[src/rtl/anita3_trigger_arbiter_pkg.sv]
// anita3_trig_pkg: shared constants for the ANITA-3 trigger arbiter.
//   SRC_*          source index of each trigger input bit
//   state_e        arbiter FSM states
//   DEF_*          default widths for the arbiter, interface and counters
package anita3_trig_pkg;

  localparam int unsigned SRC_RF   = 0;
  localparam int unsigned SRC_PPS1 = 1;
  localparam int unsigned SRC_PPS2 = 2;
  localparam int unsigned SRC_SOFT = 3;

  localparam int unsigned DEF_NUM_SRC      = 4;
  localparam int unsigned DEF_HOLDOFF_BITS = 8;
  localparam int unsigned DEF_CNT_BITS     = 16;
  localparam int unsigned LOST_ADDR_BITS   = 2;

  typedef enum logic [1:0] {
    IDLE    = 2'd0,
    ISSUE   = 2'd1,
    HOLDOFF = 2'd2
  } state_e;

endpackage

[src/rtl/anita3_trigger_arbiter_if.sv]
// anita3_trig_if: bundle between the trigger sources / readout side and the
// arbiter.
//   req_i, en_i        per-source request pulses and enables
//   holdoff_i, dead_i  holdoff length and buffer-manager dead flag
//   trig_o             one-hot single-cycle trigger
//   busy_o, pending_o  FSM-not-idle flag and pending request flags
//   lost_addr_i/_clr_i lost-counter select and clear
//   lost_dat_o         selected lost counter (registered)
// master: trigger sources / readout; slave: the arbiter.
interface anita3_trig_if
  import anita3_trig_pkg::*;
#(
  parameter int unsigned NUM_SRC      = DEF_NUM_SRC,
  parameter int unsigned HOLDOFF_BITS = DEF_HOLDOFF_BITS,
  parameter int unsigned CNT_BITS     = DEF_CNT_BITS
);
  logic [NUM_SRC-1:0]        req_i;
  logic [NUM_SRC-1:0]        en_i;
  logic [HOLDOFF_BITS-1:0]   holdoff_i;
  logic                      dead_i;
  logic [NUM_SRC-1:0]        trig_o;
  logic                      busy_o;
  logic [NUM_SRC-1:0]        pending_o;
  logic [LOST_ADDR_BITS-1:0] lost_addr_i;
  logic [CNT_BITS-1:0]       lost_dat_o;
  logic                      lost_clr_i;

  modport master (
    output req_i, en_i, holdoff_i, dead_i, lost_addr_i, lost_clr_i,
    input  trig_o, busy_o, pending_o, lost_dat_o
  );

  modport slave (
    input  req_i, en_i, holdoff_i, dead_i, lost_addr_i, lost_clr_i,
    output trig_o, busy_o, pending_o, lost_dat_o
  );
endinterface

[src/rtl/anita3_trigger_arbiter_sat_counter.sv]
// anita3_sat_counter: saturating up-counter for lost-request accounting.
//   clk_i    clock
//   rst_n_i  synchronous active-low reset
//   inc_i    increment request (ignored once at all-ones)
//   clr_i    synchronous clear, takes precedence over inc_i
//   cnt_o    current count
module anita3_sat_counter #(
  parameter int unsigned CNT_BITS = 16
) (
  input  logic                clk_i,
  input  logic                rst_n_i,
  input  logic                inc_i,
  input  logic                clr_i,
  output logic [CNT_BITS-1:0] cnt_o
);
  logic [CNT_BITS-1:0] cnt_q;

  always_ff @(posedge clk_i) begin
    if (!rst_n_i)                   cnt_q <= '0;
    else if (clr_i)                 cnt_q <= '0;
    else if (inc_i && cnt_q != '1)  cnt_q <= cnt_q + 1'b1;
  end

  assign cnt_o = cnt_q;
endmodule

[src/rtl/anita3_trigger_arbiter.sv]
// anita3_trigger_arbiter: latches per-source trigger requests, issues them
// one at a time in fixed priority (bit 0 highest) while the buffer manager
// is not dead, enforces a holdoff after each trigger, and counts requests
// that coalesced into an already-pending flag.
//   clk250_i  250 MHz clock, rising edge
//   rst_n_i   synchronous active-low reset
//   bus       anita3_trig_if slave: requests, enables, holdoff, dead,
//             trigger out, busy/pending status, lost-counter readout
module anita3_trigger_arbiter
  import anita3_trig_pkg::*;
#(
  parameter int unsigned NUM_SRC      = DEF_NUM_SRC,
  parameter int unsigned HOLDOFF_BITS = DEF_HOLDOFF_BITS,
  parameter int unsigned CNT_BITS     = DEF_CNT_BITS
) (
  input  logic          clk250_i,
  input  logic          rst_n_i,
  anita3_trig_if.slave  bus
);
  localparam int unsigned IDX_W = (NUM_SRC > 1) ? $clog2(NUM_SRC) : 1;

  state_e                  state_q, state_d;
  logic [IDX_W-1:0]        grant_q, grant_d;
  logic [HOLDOFF_BITS-1:0] hcnt_q, hcnt_d;
  logic [NUM_SRC-1:0]      pend_q, pend_d;
  logic [NUM_SRC-1:0]      grant_clr;
  logic [NUM_SRC-1:0]      lost_inc;
  logic [NUM_SRC-1:0]      trig;
  logic [IDX_W-1:0]        enc_idx;
  logic [CNT_BITS-1:0]     cnt [NUM_SRC];
  logic [CNT_BITS-1:0]     lost_q;

  // Lowest-index pending source wins.
  always_comb begin
    enc_idx = '0;
    for (int unsigned k = NUM_SRC; k > 0; k--) begin
      if (pend_q[k-1]) enc_idx = IDX_W'(k-1);
    end
  end

  always_comb begin
    state_d   = state_q;
    grant_d   = grant_q;
    hcnt_d    = hcnt_q;
    trig      = '0;
    grant_clr = '0;
    unique case (state_q)
      IDLE: begin
        if ((|pend_q) && !bus.dead_i) begin
          grant_d = enc_idx;
          state_d = ISSUE;
        end
      end
      ISSUE: begin
        trig[grant_q]      = 1'b1;
        grant_clr[grant_q] = 1'b1;
        hcnt_d             = bus.holdoff_i;
        state_d            = (bus.holdoff_i == '0) ? IDLE : HOLDOFF;
      end
      HOLDOFF: begin
        if (hcnt_q != '0) hcnt_d = hcnt_q - 1'b1;
        if (hcnt_q <= HOLDOFF_BITS'(1)) state_d = IDLE;
      end
      default: state_d = IDLE;
    endcase
  end

  // A new request beats a same-cycle grant clear; a disable flushes.
  always_comb begin
    pend_d   = (bus.req_i & bus.en_i) | (pend_q & bus.en_i & ~grant_clr);
    lost_inc = bus.req_i & bus.en_i & pend_q & ~grant_clr;
  end

  always_ff @(posedge clk250_i) begin
    if (!rst_n_i) begin
      state_q <= IDLE;
      grant_q <= '0;
      hcnt_q  <= '0;
      pend_q  <= '0;
      lost_q  <= '0;
    end else begin
      state_q <= state_d;
      grant_q <= grant_d;
      hcnt_q  <= hcnt_d;
      pend_q  <= pend_d;
      lost_q  <= cnt[bus.lost_addr_i];
    end
  end

  for (genvar g = 0; g < NUM_SRC; g++) begin : g_lost
    anita3_sat_counter #(.CNT_BITS(CNT_BITS)) u_cnt (
      .clk_i   (clk250_i),
      .rst_n_i (rst_n_i),
      .inc_i   (lost_inc[g]),
      .clr_i   (bus.lost_clr_i),
      .cnt_o   (cnt[g])
    );
  end

  assign bus.trig_o     = trig;
  assign bus.busy_o     = (state_q != IDLE);
  assign bus.pending_o  = pend_q;
  assign bus.lost_dat_o = lost_q;
endmodule

[src/flat_wrapper.sv]
// flat-port wrapper written by rule: the top's interface ports become plain ports
module anita3_trigger_arbiter_flat import anita3_trig_pkg::*;
#(
  parameter int unsigned NUM_SRC      = DEF_NUM_SRC,
  parameter int unsigned HOLDOFF_BITS = DEF_HOLDOFF_BITS,
  parameter int unsigned CNT_BITS     = DEF_CNT_BITS
)
  (clk250_i, rst_n_i, bus_req_i, bus_en_i, bus_holdoff_i, bus_dead_i, bus_lost_addr_i, bus_lost_clr_i, bus_trig_o, bus_busy_o, bus_pending_o, bus_lost_dat_o);
  anita3_trig_if #(.NUM_SRC(NUM_SRC), .HOLDOFF_BITS(HOLDOFF_BITS), .CNT_BITS(CNT_BITS)) bus_i ();
  input  logic clk250_i;
  input  logic rst_n_i;
  input wire logic [$bits(bus_i.req_i)-1:0] bus_req_i;
  input wire logic [$bits(bus_i.en_i)-1:0] bus_en_i;
  input wire logic [$bits(bus_i.holdoff_i)-1:0] bus_holdoff_i;
  input wire logic [$bits(bus_i.dead_i)-1:0] bus_dead_i;
  input wire logic [$bits(bus_i.lost_addr_i)-1:0] bus_lost_addr_i;
  input wire logic [$bits(bus_i.lost_clr_i)-1:0] bus_lost_clr_i;
  output wire logic [$bits(bus_i.trig_o)-1:0] bus_trig_o;
  output wire logic [$bits(bus_i.busy_o)-1:0] bus_busy_o;
  output wire logic [$bits(bus_i.pending_o)-1:0] bus_pending_o;
  output wire logic [$bits(bus_i.lost_dat_o)-1:0] bus_lost_dat_o;
  assign bus_i.req_i = bus_req_i;
  assign bus_i.en_i = bus_en_i;
  assign bus_i.holdoff_i = bus_holdoff_i;
  assign bus_i.dead_i = bus_dead_i;
  assign bus_i.lost_addr_i = bus_lost_addr_i;
  assign bus_i.lost_clr_i = bus_lost_clr_i;
  assign bus_trig_o = bus_i.trig_o;
  assign bus_busy_o = bus_i.busy_o;
  assign bus_pending_o = bus_i.pending_o;
  assign bus_lost_dat_o = bus_i.lost_dat_o;
  anita3_trigger_arbiter #(.NUM_SRC(NUM_SRC), .HOLDOFF_BITS(HOLDOFF_BITS), .CNT_BITS(CNT_BITS)) u_core (.clk250_i(clk250_i), .rst_n_i(rst_n_i), .bus(bus_i));
endmodule
[config.mk]
export PLATFORM = ihp-sg13g2
export DESIGN_NAME = anita3_trigger_arbiter_flat
export DESIGN_NICKNAME = d
export VERILOG_FILES = /design/src/rtl/anita3_trigger_arbiter_pkg.sv /design/src/rtl/anita3_trigger_arbiter_if.sv /design/src/rtl/anita3_trigger_arbiter_sat_counter.sv /design/src/rtl/anita3_trigger_arbiter.sv /design/src/flat_wrapper.sv
export SDC_FILE = /design/constraint.sdc
export NUM_CORES = 1
export LEC_CHECK = 0
export BUFFER_PORTS_ARGS = -buffer_cell sg13g2_buf_4
export CAP_MARGIN = 25
export CORE_UTILIZATION = 54
export DETAILED_ROUTE_END_ITERATION = 6
export PLACE_DENSITY = 0.8
export SLEW_MARGIN = 20
export SYNTH_ARGS = -nofsm -noshare
export SYNTH_HDL_FRONTEND = slang
export SYNTH_SLANG_ARGS = --single-unit
[constraint.sdc]
create_clock -name clk250_i -period 1.26 [get_ports clk250_i]
set_clock_uncertainty 0.05 [all_clocks]
set_input_delay 0.063 -clock clk250_i [delete_from_list [all_inputs] [get_ports clk250_i]]
set_output_delay 0.063 -clock clk250_i [all_outputs]
set_load 0.01 [all_outputs]
==> run summary, run 1 <==
The logs give 570 for the number of standard cells after synthesis and 2 for the maximum count of clock buffers along a single path. STA puts the critical path data required time at 1.42 ns. The total congestion overflow is 0, and the worst reg-to-reg setup slack is 0.02 ns. Length of routed Metal4 wiring: 830 µm. The number of buffers added by the clock tree synthesis step is 17.

The worst path in the final design needs a cycle of 1.257 ns, including I/O delays and setup. The flip-flop and latch count after synthesis is 96. The part of the cycle the worst path needs was 99.76%; the synthesized cell area was 0.009756 mm². Kind of end point of the critical path: a register. Die height: 169.4 µm.

The tools report the max-fanout violation count as 1. For the HPWL reported at the end of detailed placement, the log shows 15020 µm. The worst setup path is launched from a primary input. The number of warnings issued by yosys was 1; the clock transition at the register clock pins on the worst setup and hold paths after CTS was 0.04 ns. The number of vias per cell after detailed routing came out at 5.885. The actual slew at the worst max-slew pin was 0.3034 ns. The tree built by TritonCTS fans out to 96 sinks. The average size of a mapped cell came out at 17.12 µm². The number of placed instances, taps included, is 766. For this run, the number of standard cells in the final layout without fillers is 823.

The run gives 0 as the number of antenna violations at the first check in global routing. The number of search-and-repair iterations in the first detailed-routing pass came out at 5. The run gives 4843 as the total via count after detailed routing. For the worst vdd rail ir drop, the log shows 0.004439 V.

The completed layout was analyzed and its total power is 6.284 mW. The netlist uses 36 different library cells. Of the post-synthesis cell area, the dominant cell type holds 48.21%. Timing would allow up to 0.7956 GHz.

For this run, the total global-route usage over all layers was measured as 9.540%. The number of buffers added on ports works out to 46. The worst pin sits at a relative slew slack of 87.90%.

Setup repair after global routing could not meet its margin everywhere. The net count of the finished layout came out at 847. The maximum number of pins on one net before global-route repair was 17; the count of endpoints failing hold in the final timing report was 0. The number of global-route vias before repair is 4728, and the sequential fraction of the synthesis area is 48.21%.

Clock tree synthesis selected as its root buffer the cell sg13g2_buf_4. Of all nets on the critical path, the largest fanout is 2. The synthesized design spends more area on one cell type than any other, namely sg13g2_dfrbpq_1. The tool flagged a number of max-cap violations equal to 0.

The logs give 47 for the number of ports placed on the die boundary and 0.34 ns for the clock latency on the worst-skew pair. Among all cell types in the netlist, the one instantiated most often is sg13g2_dfrbpq_1. Sorting the synthesized cells by how often they occur yields 96 x sg13g2_dfrbpq_1, 62 x sg13g2_nor2_1, 36 x sg13g2_a21oi_1. The logs give 0 for the antenna violation net count after detailed routing and 0 for the number of well taps. TritonCTS built the clock tree.

The standard-cell row count was 35; the leakage power figure was 406.4 nW. Class of the tightest hold or removal check: in -> reg. In the routed design, unresolved DRC markers number 0. The total power divided by cell area works out to 502.7 mW/mm². The first global-routing pass estimated 31330 µm of wire.

The global placement routability congestion came out at 0.4472. The final reports fail on fanout limit. The critical path is of the in -> reg type.

From left edge to right edge, the die measures 169.4 µm. After detailed routing, the average wire length per cell comes to 24.06 µm. Fraction of final layout cells with drive strength greater than 1: 14.70%. From synthesis to final layout, the design area changed by 28.12%.

In the final routing, the length of wire on Metal2 measures 11240 µm. The most used flip-flop cell after synthesis is sg13g2_dfrbpq_1. For this block, the initial DRC count from the detailed router was 362. Ranked by total cell area, the synthesized netlist is headed by sg13g2_dfrbpq_1 48%, sg13g2_mux4_1 6.2%, sg13g2_nor2_1 4.6%, sg13g2_xnor2_1 3.4%, sg13g2_a21oi_1 3.3%. 0 antenna diodes ended up in the layout. The run finished, with violations left.

Summed over all layers, the routed wires come to 19800 µm. The number of max-slew violations in the final report is 0. The core region is 0.01772 mm². Setup violations remaining at the end of the flow were counted as 0. The effective utilization at floorplan is 55.06%. The die covers 0.02870 mm².

The H-tree depth was 4; the data arrival at the endpoint of the critical path was 1.42 ns. The amount of wire on Metal3 after detailed routing was 7714 µm.
==> metal layers <==
| layer | GRT usage (%) | vias up | share of wire [%] |
|---|---|---|---|
| Metal1 | - | 2505 | - |
| Metal2 | 26.25 | 2182 | 57 |
| Metal3 | 13.08 | 154 | 39 |
| Metal4 | 0.4139 | 2 | 4.2 |
| Metal5 | 0 | - | 0.086 |
==> critical path, cell delays in order <==
cell,delay (ns)
sg13g2_dlygate4sd3_1,0.35
sg13g2_buf_4,0.09
sg13g2_nand2_1,0.04
sg13g2_dlygate4sd3_1,0.39
sg13g2_a21oi_1,0.09
sg13g2_dlygate4sd3_1,0.40
==> logic make-up (layout without fill, tap and decap cells) <==
family / after synthesis / in the layout / share of synthesized area [%]
buffers and inverters: 71 / 229 / 5.691
flip-flops: 96 / 96 / 48.21
AND/OR/NAND/NOR: 279 / 279 / 27.49
AO/OA/AOI/OAI: 78 / 78 / 7.791
multiplexers: 21 / 21 / 7.179
XOR/XNOR: 24 / 24 / 3.571
other: 1 / 96 / 0.07439
==> worst paths after layout <==
kind	startpoint	end	depth (start not counted)
setup / recovery	bus_en_i[1]	u_core.bus.pending_o[1]$_SDFF_PN0_	6
hold / removal	rst_n_i	u_core.bus.lost_dat_o[14]$_SDFF_PN0_	3
setup reg to reg	u_core.g_lost[2].u_cnt.cnt_o[2]$_SDFFE_PP0P_	u_core.g_lost[2].u_cnt.cnt_o[14]$_SDFFE_PP0P_	5
hold reg to reg	u_core.g_lost[0].u_cnt.cnt_o[9]$_SDFFE_PP0P_	u_core.g_lost[0].u_cnt.cnt_o[9]$_SDFFE_PP0P_	2
==> sequential cells by signal, summed over array words and instances (netlist names) <==
signal	count
u_core.g_lost.u_cnt.cnt_o	64
u_core.bus.lost_dat_o	16
u_core.hcnt_q	8
u_core.bus.pending_o	4
u_core.grant_q	2
u_core.state_q	2
==> cell type report <==
class	instances	area [µm²]
multi-input cells	402	4569
repair buffers	182	1961
fillers	773	5218
tie cells	96	696.7
inverters	30	163.3
flip-flops and latches	96	4717
clock buffers	17	391.9
==> report_power, final <==
part           switching (mW)  internal [mW]
sequential             0.0264           4.16
combinational           0.196          0.210
clock                   0.729          0.958
==> cell usage in the layout, fill, tap and decap left out, types with 4 or more instances in the layout <==
cell type / count
sg13g2_a21o_1: 4
sg13g2_a21oi_1: 35
sg13g2_nor2b_1: 7
sg13g2_nor4_1: 18
sg13g2_tiehi: 96
sg13g2_nor3_2: 6
sg13g2_inv_1: 30
sg13g2_or2_1: 11
sg13g2_a21oi_2: 4
sg13g2_buf_2: 15
sg13g2_or3_1: 7
sg13g2_nand3_1: 20
sg13g2_nor3_1: 27
sg13g2_dlygate4sd3_1: 23
sg13g2_and4_1: 9
sg13g2_mux2_1: 5
sg13g2_nand2_1: 31
sg13g2_buf_4: 50
sg13g2_buf_8: 19
sg13g2_xnor2_1: 23
sg13g2_nand4_1: 13
sg13g2_dfrbpq_2: 8
sg13g2_dfrbpq_1: 88
sg13g2_a22oi_1: 4
sg13g2_o21ai_1: 28
sg13g2_nor2_1: 61
sg13g2_and2_1: 23
sg13g2_nor4_2: 11
sg13g2_buf_1: 92
sg13g2_nand2b_1: 16
sg13g2_and3_1: 7
sg13g2_mux4_1: 16
==> stage by stage <==
step | utilization, % | hold slack, ns | TNS [ns] | instance area, µm² | worst slack [ns]
CTS | 69.21 | 0.005755 | 0 | 12260 | 0.000006106
floorplan | - | 0.09471 | 0 | 10450 | 0.07826
finish | 70.55 | 0.01462 | 0 | 12500 | 0.003014
detailed placement | 64.87 | 0.1682 | 0 | 11490 | 0.02211
global route | 70.55 | 0.0009916 | -0.1903 | 12500 | -0.05281
global placement | 64.87 | 0.1613 | 0 | 11490 | 0.06121
==> repair_timing <==
item	CTS	global route
setup buffers	0	17
hold buffers	23	1
hold endpoints to repair	21	1
resized for setup	0	32
setup endpoints to repair	0	52
Power figures use the tool's default switching activity.
==> run 2, diff against run 1 <==
--- a/config.mk
+++ b/config.mk
@@ -7,9 +7,9 @@
 export LEC_CHECK = 0
 export BUFFER_PORTS_ARGS = -buffer_cell sg13g2_buf_4
 export CAP_MARGIN = 25
-export CORE_UTILIZATION = 54
+export CORE_UTILIZATION = 56
 export DETAILED_ROUTE_END_ITERATION = 6
-export PLACE_DENSITY = 0.8
+export PLACE_DENSITY = 0.79
 export SLEW_MARGIN = 20
 export SYNTH_ARGS = -nofsm -noshare
 export SYNTH_HDL_FRONTEND = slang
==> constraint.sdc (replaced) <==
create_clock -name clk250_i -period 1.4 [get_ports clk250_i]
set_clock_uncertainty 0.05 [all_clocks]
set_input_delay 0.07 -clock clk250_i [delete_from_list [all_inputs] [get_ports clk250_i]]
set_output_delay 0.07 -clock clk250_i [all_outputs]
set_load 0.01 [all_outputs]
==> run summary, run 2 (synthesized netlist as in run 1, its figures left out) <==
The run finished, with violations left. The final reports fail on fanout limit. The worst register-to-register path has a depth of 6. The total via count after detailed routing is 4666. For this design, the slowest cell found on the critical path is sg13g2_dlygate4sd3_1. The detailed router finished its first iteration with 330 violations. Global routing consumed, over all layers together, 9.316% of the routing resources. In this run the standard cell core region covers 0.01690 mm². In this run the power density over the cells is 472.4 mW/mm². The maximum number of pins on one net before global-route repair was 17. The finished layout holds 773 standard cells, fillers aside.

For this design the top-level I/O count stands at 47. During tapcell insertion the tool placed 0 well taps. The total power was 5.643 mW; the number of vias per cell after detailed routing was 6.036. The area enclosed by the die boundary was 0.02789 mm²; the routed wire length per instance was 23.94 µm. Including well taps, the total number of placed cells is 728. The tree built by TritonCTS fans out to 96 sinks. The reg-to-reg startpoint is u_core.state_q[0]$_SDFFE_PN0P_. The number of fillers in the final layout was 778; the number of search-and-repair iterations in the first detailed-routing pass was 4.

Port buffering added 46 buffers. The global-route wire length before repair was 30120 µm; the antenna violation net count after detailed routing was 0. Setup violations remaining at the end of the flow were counted as 0. Counting I/O delays and the setup requirement, the final critical path takes 1.345 ns. In this run the horizontal extent of the chip is 167.0 µm. The number of max-slew violations in the final report was 0; the fraction of final layout cells with drive strength greater than 1 was 12.03%.

The H-tree was split into 4 levels. No sink is reached through more buffers than the 2 on the longest clock path. In this run the core area contains 34 standard-cell rows. The worst setup path is of the in -> reg kind. Across the VDD grid, the largest voltage drop is 0.01436 V.

The total overflow left after global routing is 0. The tools report the leakage power figure as 376.5 nW. The hold-critical path depth was 4; the number of buffers and inverters on the critical path was 5. The library cells used most frequently in the layout, excluding fill and tap cells, are 96 x sg13g2_tiehi, 93 x sg13g2_dfrbpq_1, 62 x sg13g2_nor2_1.

The largest fanout of any net on the critical path came out at 6. The terminus of the critical flop-to-flop path was u_core.bus.pending_o[0]$_SDFF_PN0_. The count of endpoints failing hold in the final timing report was 0.

Among the stages of the critical path, the cell type that occurs most often is sg13g2_dlygate4sd3_1. The number of flip-flops in the largest register was 64. The critical path starts at rst_n_i. The number of antenna diodes in the final layout is 0.

The data arrival at the endpoint of the critical path is 1.52 ns. At the end of routability-driven placement, the weighted congestion stood at 0.4687. The required time at the worst-slack endpoint is 1.57 ns, and the worst relative slew slack is 81.83%. Setup repair after global routing left no endpoint under its margin. Worst hold path endpoint: u_core.grant_q[1]$_SDFFE_PN0P_.

In this design, the largest share of critical-path delay is due to buffers and inverters. Once the floorplan was initialized, standard cells occupied 57.72% of the core. Detailed placement finished with a half-perimeter wire length of 14470 µm. Counting the buffers created by CTS gives 17. The tools report the clock root buffer master as sg13g2_buf_4. Summed over all failing endpoints, the final setup total negative slack is 0 ns.

The setup check on the worst reg-to-reg path leaves a slack of 0.08 ns. The length of routed Metal4 wiring is 841 µm, and the clock transition at the register clock pins on the worst setup and hold paths after CTS is 0.04 ns. The net count of the finished layout is 797, and the final worst hold slack is 0.03240 ns.

The max-fanout violation count is 1, and the stage delay of the slowest cell on the critical path is 0.38 ns. For the Metal2 wire length, the log shows 10140 µm. The min-delay analysis places its worst path in the category in -> reg.

In the finished design, the share of the clock period the worst path needs comes to 96.05%. The actual slew at the worst max-slew pin came out at 0.4557 ns. Across the run, the number of max-cap violations was 0.

Routed signal wires occupy layers up through Metal4. After detailed routing, the number of remaining DRC violations is 0. Compared with the post-synthesis result, the final layout area differs by 22.45%. The die height came out at 167.0 µm. The most common library cell in the layout ignoring fill and taps was sg13g2_tiehi.

Detailed-route wire length: 18510 µm. Detailed routing placed a total of 7530 µm of wire on Metal3. STA classifies the critical path startpoint as a primary input.

The tools report the clock latency on the worst-skew pair as 0.34 ns. Beginning of the worst hold path: bus_dead_i. Timing would allow up to 0.7437 GHz. The number of global-route vias before repair was 4570. Walking the worst path, the cells encountered are dlygate4sd3_1, buf_4, buf_2, nand2_1, dlygate4sd3_1, a21oi_1, dlygate4sd3_1. TritonCTS built the clock tree.

The number of antenna violations at the first check in global routing came out at 0. STA classifies the critical path endpoint as a register.
==> run 2: cell count changes in the layout (fill, tap and decap cells not counted), moves of 4 or more <==
cell                  previous run  this run
sg13g2_buf_1                    92        57
sg13g2_buf_2                    15         9
sg13g2_dfrbpq_1                 88        93
sg13g2_dfrbpq_2                  8         3
sg13g2_dlygate4sd3_1            23        18
sg13g2_nor3_1                   27        31
sg13g2_nor3_2                    6         2
==> run 2: how the worst max path moves through the flow <==
stage	end	slack, ns	depth (start not counted)
after floorplan	u_core.g_lost[1].u_cnt.cnt_o[1]$_SDFFE_PP0P_	0.22	7
after global placement	u_core.g_lost[3].u_cnt.cnt_o[14]$_SDFFE_PP0P_	0.11	4
after detailed placement	u_core.g_lost[2].u_cnt.cnt_o[12]$_SDFFE_PP0P_	0.06	7
after CTS	u_core.g_lost[2].u_cnt.cnt_o[12]$_SDFFE_PP0P_	0.03	7
after global routing	u_core.bus.pending_o[0]$_SDFF_PN0_	0.001	6
final	u_core.bus.pending_o[1]$_SDFF_PN0_	0.06	7
==> run 2: layout make-up <==
| type | count | area [µm²] | area share, % |
|---|---|---|---|
| Tie cell | 96 | 696.7 | 5.832 |
| Clock buffer | 17 | 391.9 | 3.281 |
| Sequential cell | 96 | 4708 | 39.41 |
| Timing Repair Buffer | 132 | 1495 | 12.52 |
| Multi-Input combinational cell | 402 | 4491 | 37.59 |
| Inverter | 30 | 163.3 | 1.367 |
==> run 2: through the flow <==
stage | util (%) | cell area (µm²) | setup slack, ns
final | 70.67 | 11950 | 0.05536
after global routing | 70.67 | 11950 | 0.001484
after CTS | 70.19 | 11860 | 0.03176
after detailed placement | 66.08 | 11170 | 0.05587
after global placement | 66.08 | 11170 | 0.1088
after floorplan | - | 10450 | 0.2183
==> run 2: report_power, final <==
group / internal, mW / switching [mW] / total [mW]
clock: 0.862 / 0.668 / 1.53
sequential: 3.75 / 0.0239 / 3.77
combinational: 0.176 / 0.166 / 0.342
total: 4.78 / 0.858 / 5.64
==> run 2: repair_timing <==
item,4_1_cts,5_1_grt
setup endpoints to repair,1,25
gates resized for setup,0,5
hold buffers,18,0
endpoints found under the hold margin,15,0
pin swaps,1,7
setup buffers,1,9
==> run 2: per-layer routing <==
layer   up-vias  track usage [%]
Metal5        -                0
Metal4        0          0.08179
Metal3      172            13.13
Metal2     2091            25.60
Metal1     2403                -
==> run 2: worst reg2reg max path: cells and delay by family, from the launching register on <==
family / cells / stage delay [ns]
flip-flops: 1 / 0.21
buffers and inverters: 2 / 0.53
AND/OR/NAND/NOR: 3 / 0.33
AO/OA/AOI/OAI: 1 / 0.09
==> run 3, diff against run 2 <==
--- a/config.mk
+++ b/config.mk
@@ -7,10 +7,11 @@
 export LEC_CHECK = 0
 export BUFFER_PORTS_ARGS = -buffer_cell sg13g2_buf_4
 export CAP_MARGIN = 25
-export CORE_UTILIZATION = 56
+export CELL_PAD_IN_SITES_DETAIL_PLACEMENT = 1
+export CELL_PAD_IN_SITES_GLOBAL_PLACEMENT = 1
+export CORE_UTILIZATION = 49
 export DETAILED_ROUTE_END_ITERATION = 6
-export PLACE_DENSITY = 0.79
-export SLEW_MARGIN = 20
+export PLACE_DENSITY = 0.84
 export SYNTH_ARGS = -nofsm -noshare
 export SYNTH_HDL_FRONTEND = slang
 export SYNTH_SLANG_ARGS = --single-unit
==> run summary, run 3 (synthesized netlist as in run 1, its figures left out) <==
VDD sags by at most 0.006833 V. Setup repair after global routing could not meet its margin everywhere. Per report_power, the combinational group accounts for 5.3% of the total. Leaving out fill and tap cells, the most frequent cells in the layout are 96 x sg13g2_tiehi, 95 x sg13g2_dfrbpq_1, 61 x sg13g2_nor2_1.

The stage delay of the slowest cell on the critical path works out to 0.31 ns. The cell sitting at the root of the clock tree is a sg13g2_buf_8. The tools report the beginning of the worst hold path as bus_holdoff_i[2]. The routed layout has 4740 vias. In this run switching power makes up 15.39% of total power. The kind of end point of the critical path was a register.

The area enclosed by the die boundary is 0.03101 mm², and the number of well taps is 0. The count of nets left with antenna violations once routing finished came out at 0. The run gives 0 as the total congestion overflow. The checks that failed: fanout limit. The fraction of final layout cells with drive strength greater than 1 is 12.92%, and the area added between synthesis and finish is 25.93%.

The clock network accounts for 38.0% of the total power. Setup violations remaining at the end of the flow were counted as 0. Detailed placement finished with a half-perimeter wire length of 16240 µm. The hold-critical path depth was 5; the final standard cell count with taps included and fillers excluded was 766.

Count of endpoints failing hold in the final timing report: 0. The critical path class was reg -> reg. The tools report the number of search-and-repair iterations in the first detailed-routing pass as 5. Clock-pin slew was measured on the worst setup and hold paths at 0.03 ns. Of the total power, registers draw 56.7%. The class of the tightest hold or removal check was in -> reg.

STA classifies the critical path startpoint as a register. The number of flip-flops in the largest register is 64. The DRC violation count after routing was 0; the clock latency on the worst-skew pair was 0.30 ns.

The run gives 1.49 ns as the data arrival at the endpoint of the critical path. With fillers left out, the area of the finished cells amounts to 0.01229 mm². The logs give 50.98% for the effective utilization at floorplan and 1 for the max-fanout violation count. Counting the fill cells in the layout gives 1238. Counting stages on the worst path, the most repeated cell is sg13g2_and4_1. Of the available clock period, the critical path in the final layout requires 97.22%.

Power spread over the standard cell area amounts to 541.8 mW/mm². TritonCTS built the clock tree. Of all nets on the critical path, the largest fanout is 5. The smallest clock period supported by the final layout is computed as 1.361 ns. The setup check on the worst reg-to-reg path leaves a slack of 0.04 ns. In this run the horizontal extent of the chip is 176.1 µm. Entering global routing, the biggest net connects 17 pins. For the final worst setup slack, the log shows 0.03897 ns. The run gives 0.01119 mm² as the placement-stage cell area. The die height was 176.1 µm; the required time at the worst-slack endpoint was 1.53 ns. For the standard-cell row count, the log shows 36. The upper clock frequency limit came out at 0.7347 GHz. The flow ran to the end, but the final reports show violations. The worst relative slew slack was 88.28%; the number of max-slew violations in the final report was 0. The total area inside the core boundary comes to 0.01914 mm². Number of global-route vias before repair: 4820. The run gives 0 as the number of antenna violations at the first check in global routing. The maximum count of clock buffers along a single path is 2, and the cell-internal power is 5.631 mW. The signal on the critical path passes through and4_1, nand2_2, nor4_2, and4_1, nor3_1. In this run the count of I/O pins placed on the die edge is 47. The actual slew at the worst max-slew pin was 0.2940 ns; the DRC violation total after the first TritonRoute iteration was 271. The H-tree depth came out at 4. Terminus of the critical flop-to-flop path: u_core.g_lost[2].u_cnt.cnt_o[14]$_SDFFE_PP0P_.

Routability-driven placement finished with a final weighted congestion of 0.4417. Dividing the detail-routed wire length by the instance count gives 29.08 µm. Worst hold path endpoint: u_core.hcnt_q[2]$_SDFFE_PN0P_. The final total negative setup slack was 0 ns; the leakage power figure was 413.2 nW.

The total clock sinks is 96, and the depth of the most critical reg-to-reg path is 5. The run gives 1.024 mW as the net switching power. The number of vias per cell after detailed routing works out to 6.188.

The reg-to-reg startpoint was u_core.g_lost[2].u_cnt.cnt_o[2]$_SDFFE_PP0P_. Total power for the finished layout comes to 6.656 mW. For this run, the post-layout net count is 790. The largest individual stage delay along the critical path comes from the cell sg13g2_nor4_2. The run gives 0 as the count of max-cap constraint violations. The logs give 728 for the total placed cells including tap cells and 17 for the number of buffers added by the clock tree synthesis step. The global routing usage summed across all routing layers is 9.947%. The most common library cell in the layout ignoring fill and taps is sg13g2_tiehi. The antenna diode count is 0.

Wires add up to 22280 µm. The number of buffers added on ports was 46; the global-route wire length before repair was 34730 µm. Prior to clock tree synthesis, the placed netlist has a worst setup slack of 0.06633 ns.
==> run 3: cell count changes in the layout (fill, tap and decap cells not counted), moves of 2 or more <==
cell | previous run | this run
sg13g2_buf_16 | 0 | 16
sg13g2_buf_8 | 17 | 3
sg13g2_dlygate4sd3_1 | 18 | 12
sg13g2_buf_2 | 9 | 5
sg13g2_nor4_1 | 21 | 17
sg13g2_nor4_2 | 8 | 12
sg13g2_buf_4 | 48 | 50
sg13g2_dfrbpq_1 | 93 | 95
sg13g2_dfrbpq_2 | 3 | 1
==> run 3: what timing repair did <==
item	CTS	global route
hold buffers	12	0
setup endpoints to repair	0	24
gates resized for setup	0	11
setup buffers	0	9
hold endpoints to repair	12	0
==> run 3: worst max path at each step <==
| stage | slack [ns] | from | end |
|---|---|---|---|
| final | 0.04 | u_core.g_lost[2].u_cnt.cnt_o[2]$_SDFFE_PP0P_ | u_core.g_lost[2].u_cnt.cnt_o[14]$_SDFFE_PP0P_ |
| after global routing | -0.006 | u_core.g_lost[2].u_cnt.cnt_o[2]$_SDFFE_PP0P_ | u_core.g_lost[2].u_cnt.cnt_o[15]$_SDFFE_PP0P_ |
| after CTS | 0.03 | u_core.state_q[0]$_SDFFE_PN0P_ | u_core.g_lost[2].u_cnt.cnt_o[6]$_SDFFE_PP0P_ |
| after detailed placement | 0.07 | u_core.g_lost[1].u_cnt.cnt_o[7]$_SDFFE_PP0P_ | u_core.g_lost[1].u_cnt.cnt_o[1]$_SDFFE_PP0P_ |
| after global placement | 0.12 | u_core.grant_q[1]$_SDFFE_PN0P_ | u_core.g_lost[0].u_cnt.cnt_o[12]$_SDFFE_PP0P_ |
| after floorplan | 0.22 | u_core.state_q[1]$_SDFFE_PN0P_ | u_core.g_lost[1].u_cnt.cnt_o[1]$_SDFFE_PP0P_ |
==> run 3: per-layer routing <==
| metal | wire length, µm | vias to the layer above | track usage [%] |
|---|---|---|---|
| Metal5 | 0 | - | 0 |
| Metal4 | 629 | 0 | 0.01457 |
| Metal3 | 8743 | 129 | 13.55 |
| Metal2 | 12900 | 2221 | 27.89 |
| Metal1 | - | 2390 | - |
==> run 3: final cells by class <==
type | count | area, µm² | area share (%)
Tie cell | 96 | 696.7 | 5.671
Multi-Input combinational cell | 402 | 4551 | 37.04
Timing Repair Buffer | 125 | 1421 | 11.56
Inverter | 30 | 163.3 | 1.329
Clock buffer | 17 | 749.3 | 6.100
Sequential cell | 96 | 4705 | 38.30
==> run 3: per-stage QoR <==
stage	util [%]	hold WS, ns
CTS	63.39	0.002590
global placement	58.45	0.1691
global route	64.19	0.02281
finish	64.19	0.02334
detailed placement	58.45	0.1737
floorplan	-	0.1017
==> run 3: critical path: cells and delay by family, from the launching register on <==
| kind | cells | cell delay (ns) |
|---|---|---|
| DFF | 1 | 0.23 |
| and+or+nand+nor | 5 | 0.97 |
==> run 3: power groups by stage <==
| stage | sequential, mW | combinational [mW] | clock (mW) |
|---|---|---|---|
| after floorplan | 3.80 | 0.212 | 0 |
| after global placement | 3.81 | 0.302 | 0 |
| after detailed placement | 3.81 | 0.310 | 0 |
| after CTS | 3.77 | 0.334 | 2.56 |
| after global routing | 3.78 | 0.385 | 2.67 |
| final | 3.78 | 0.351 | 2.53 |
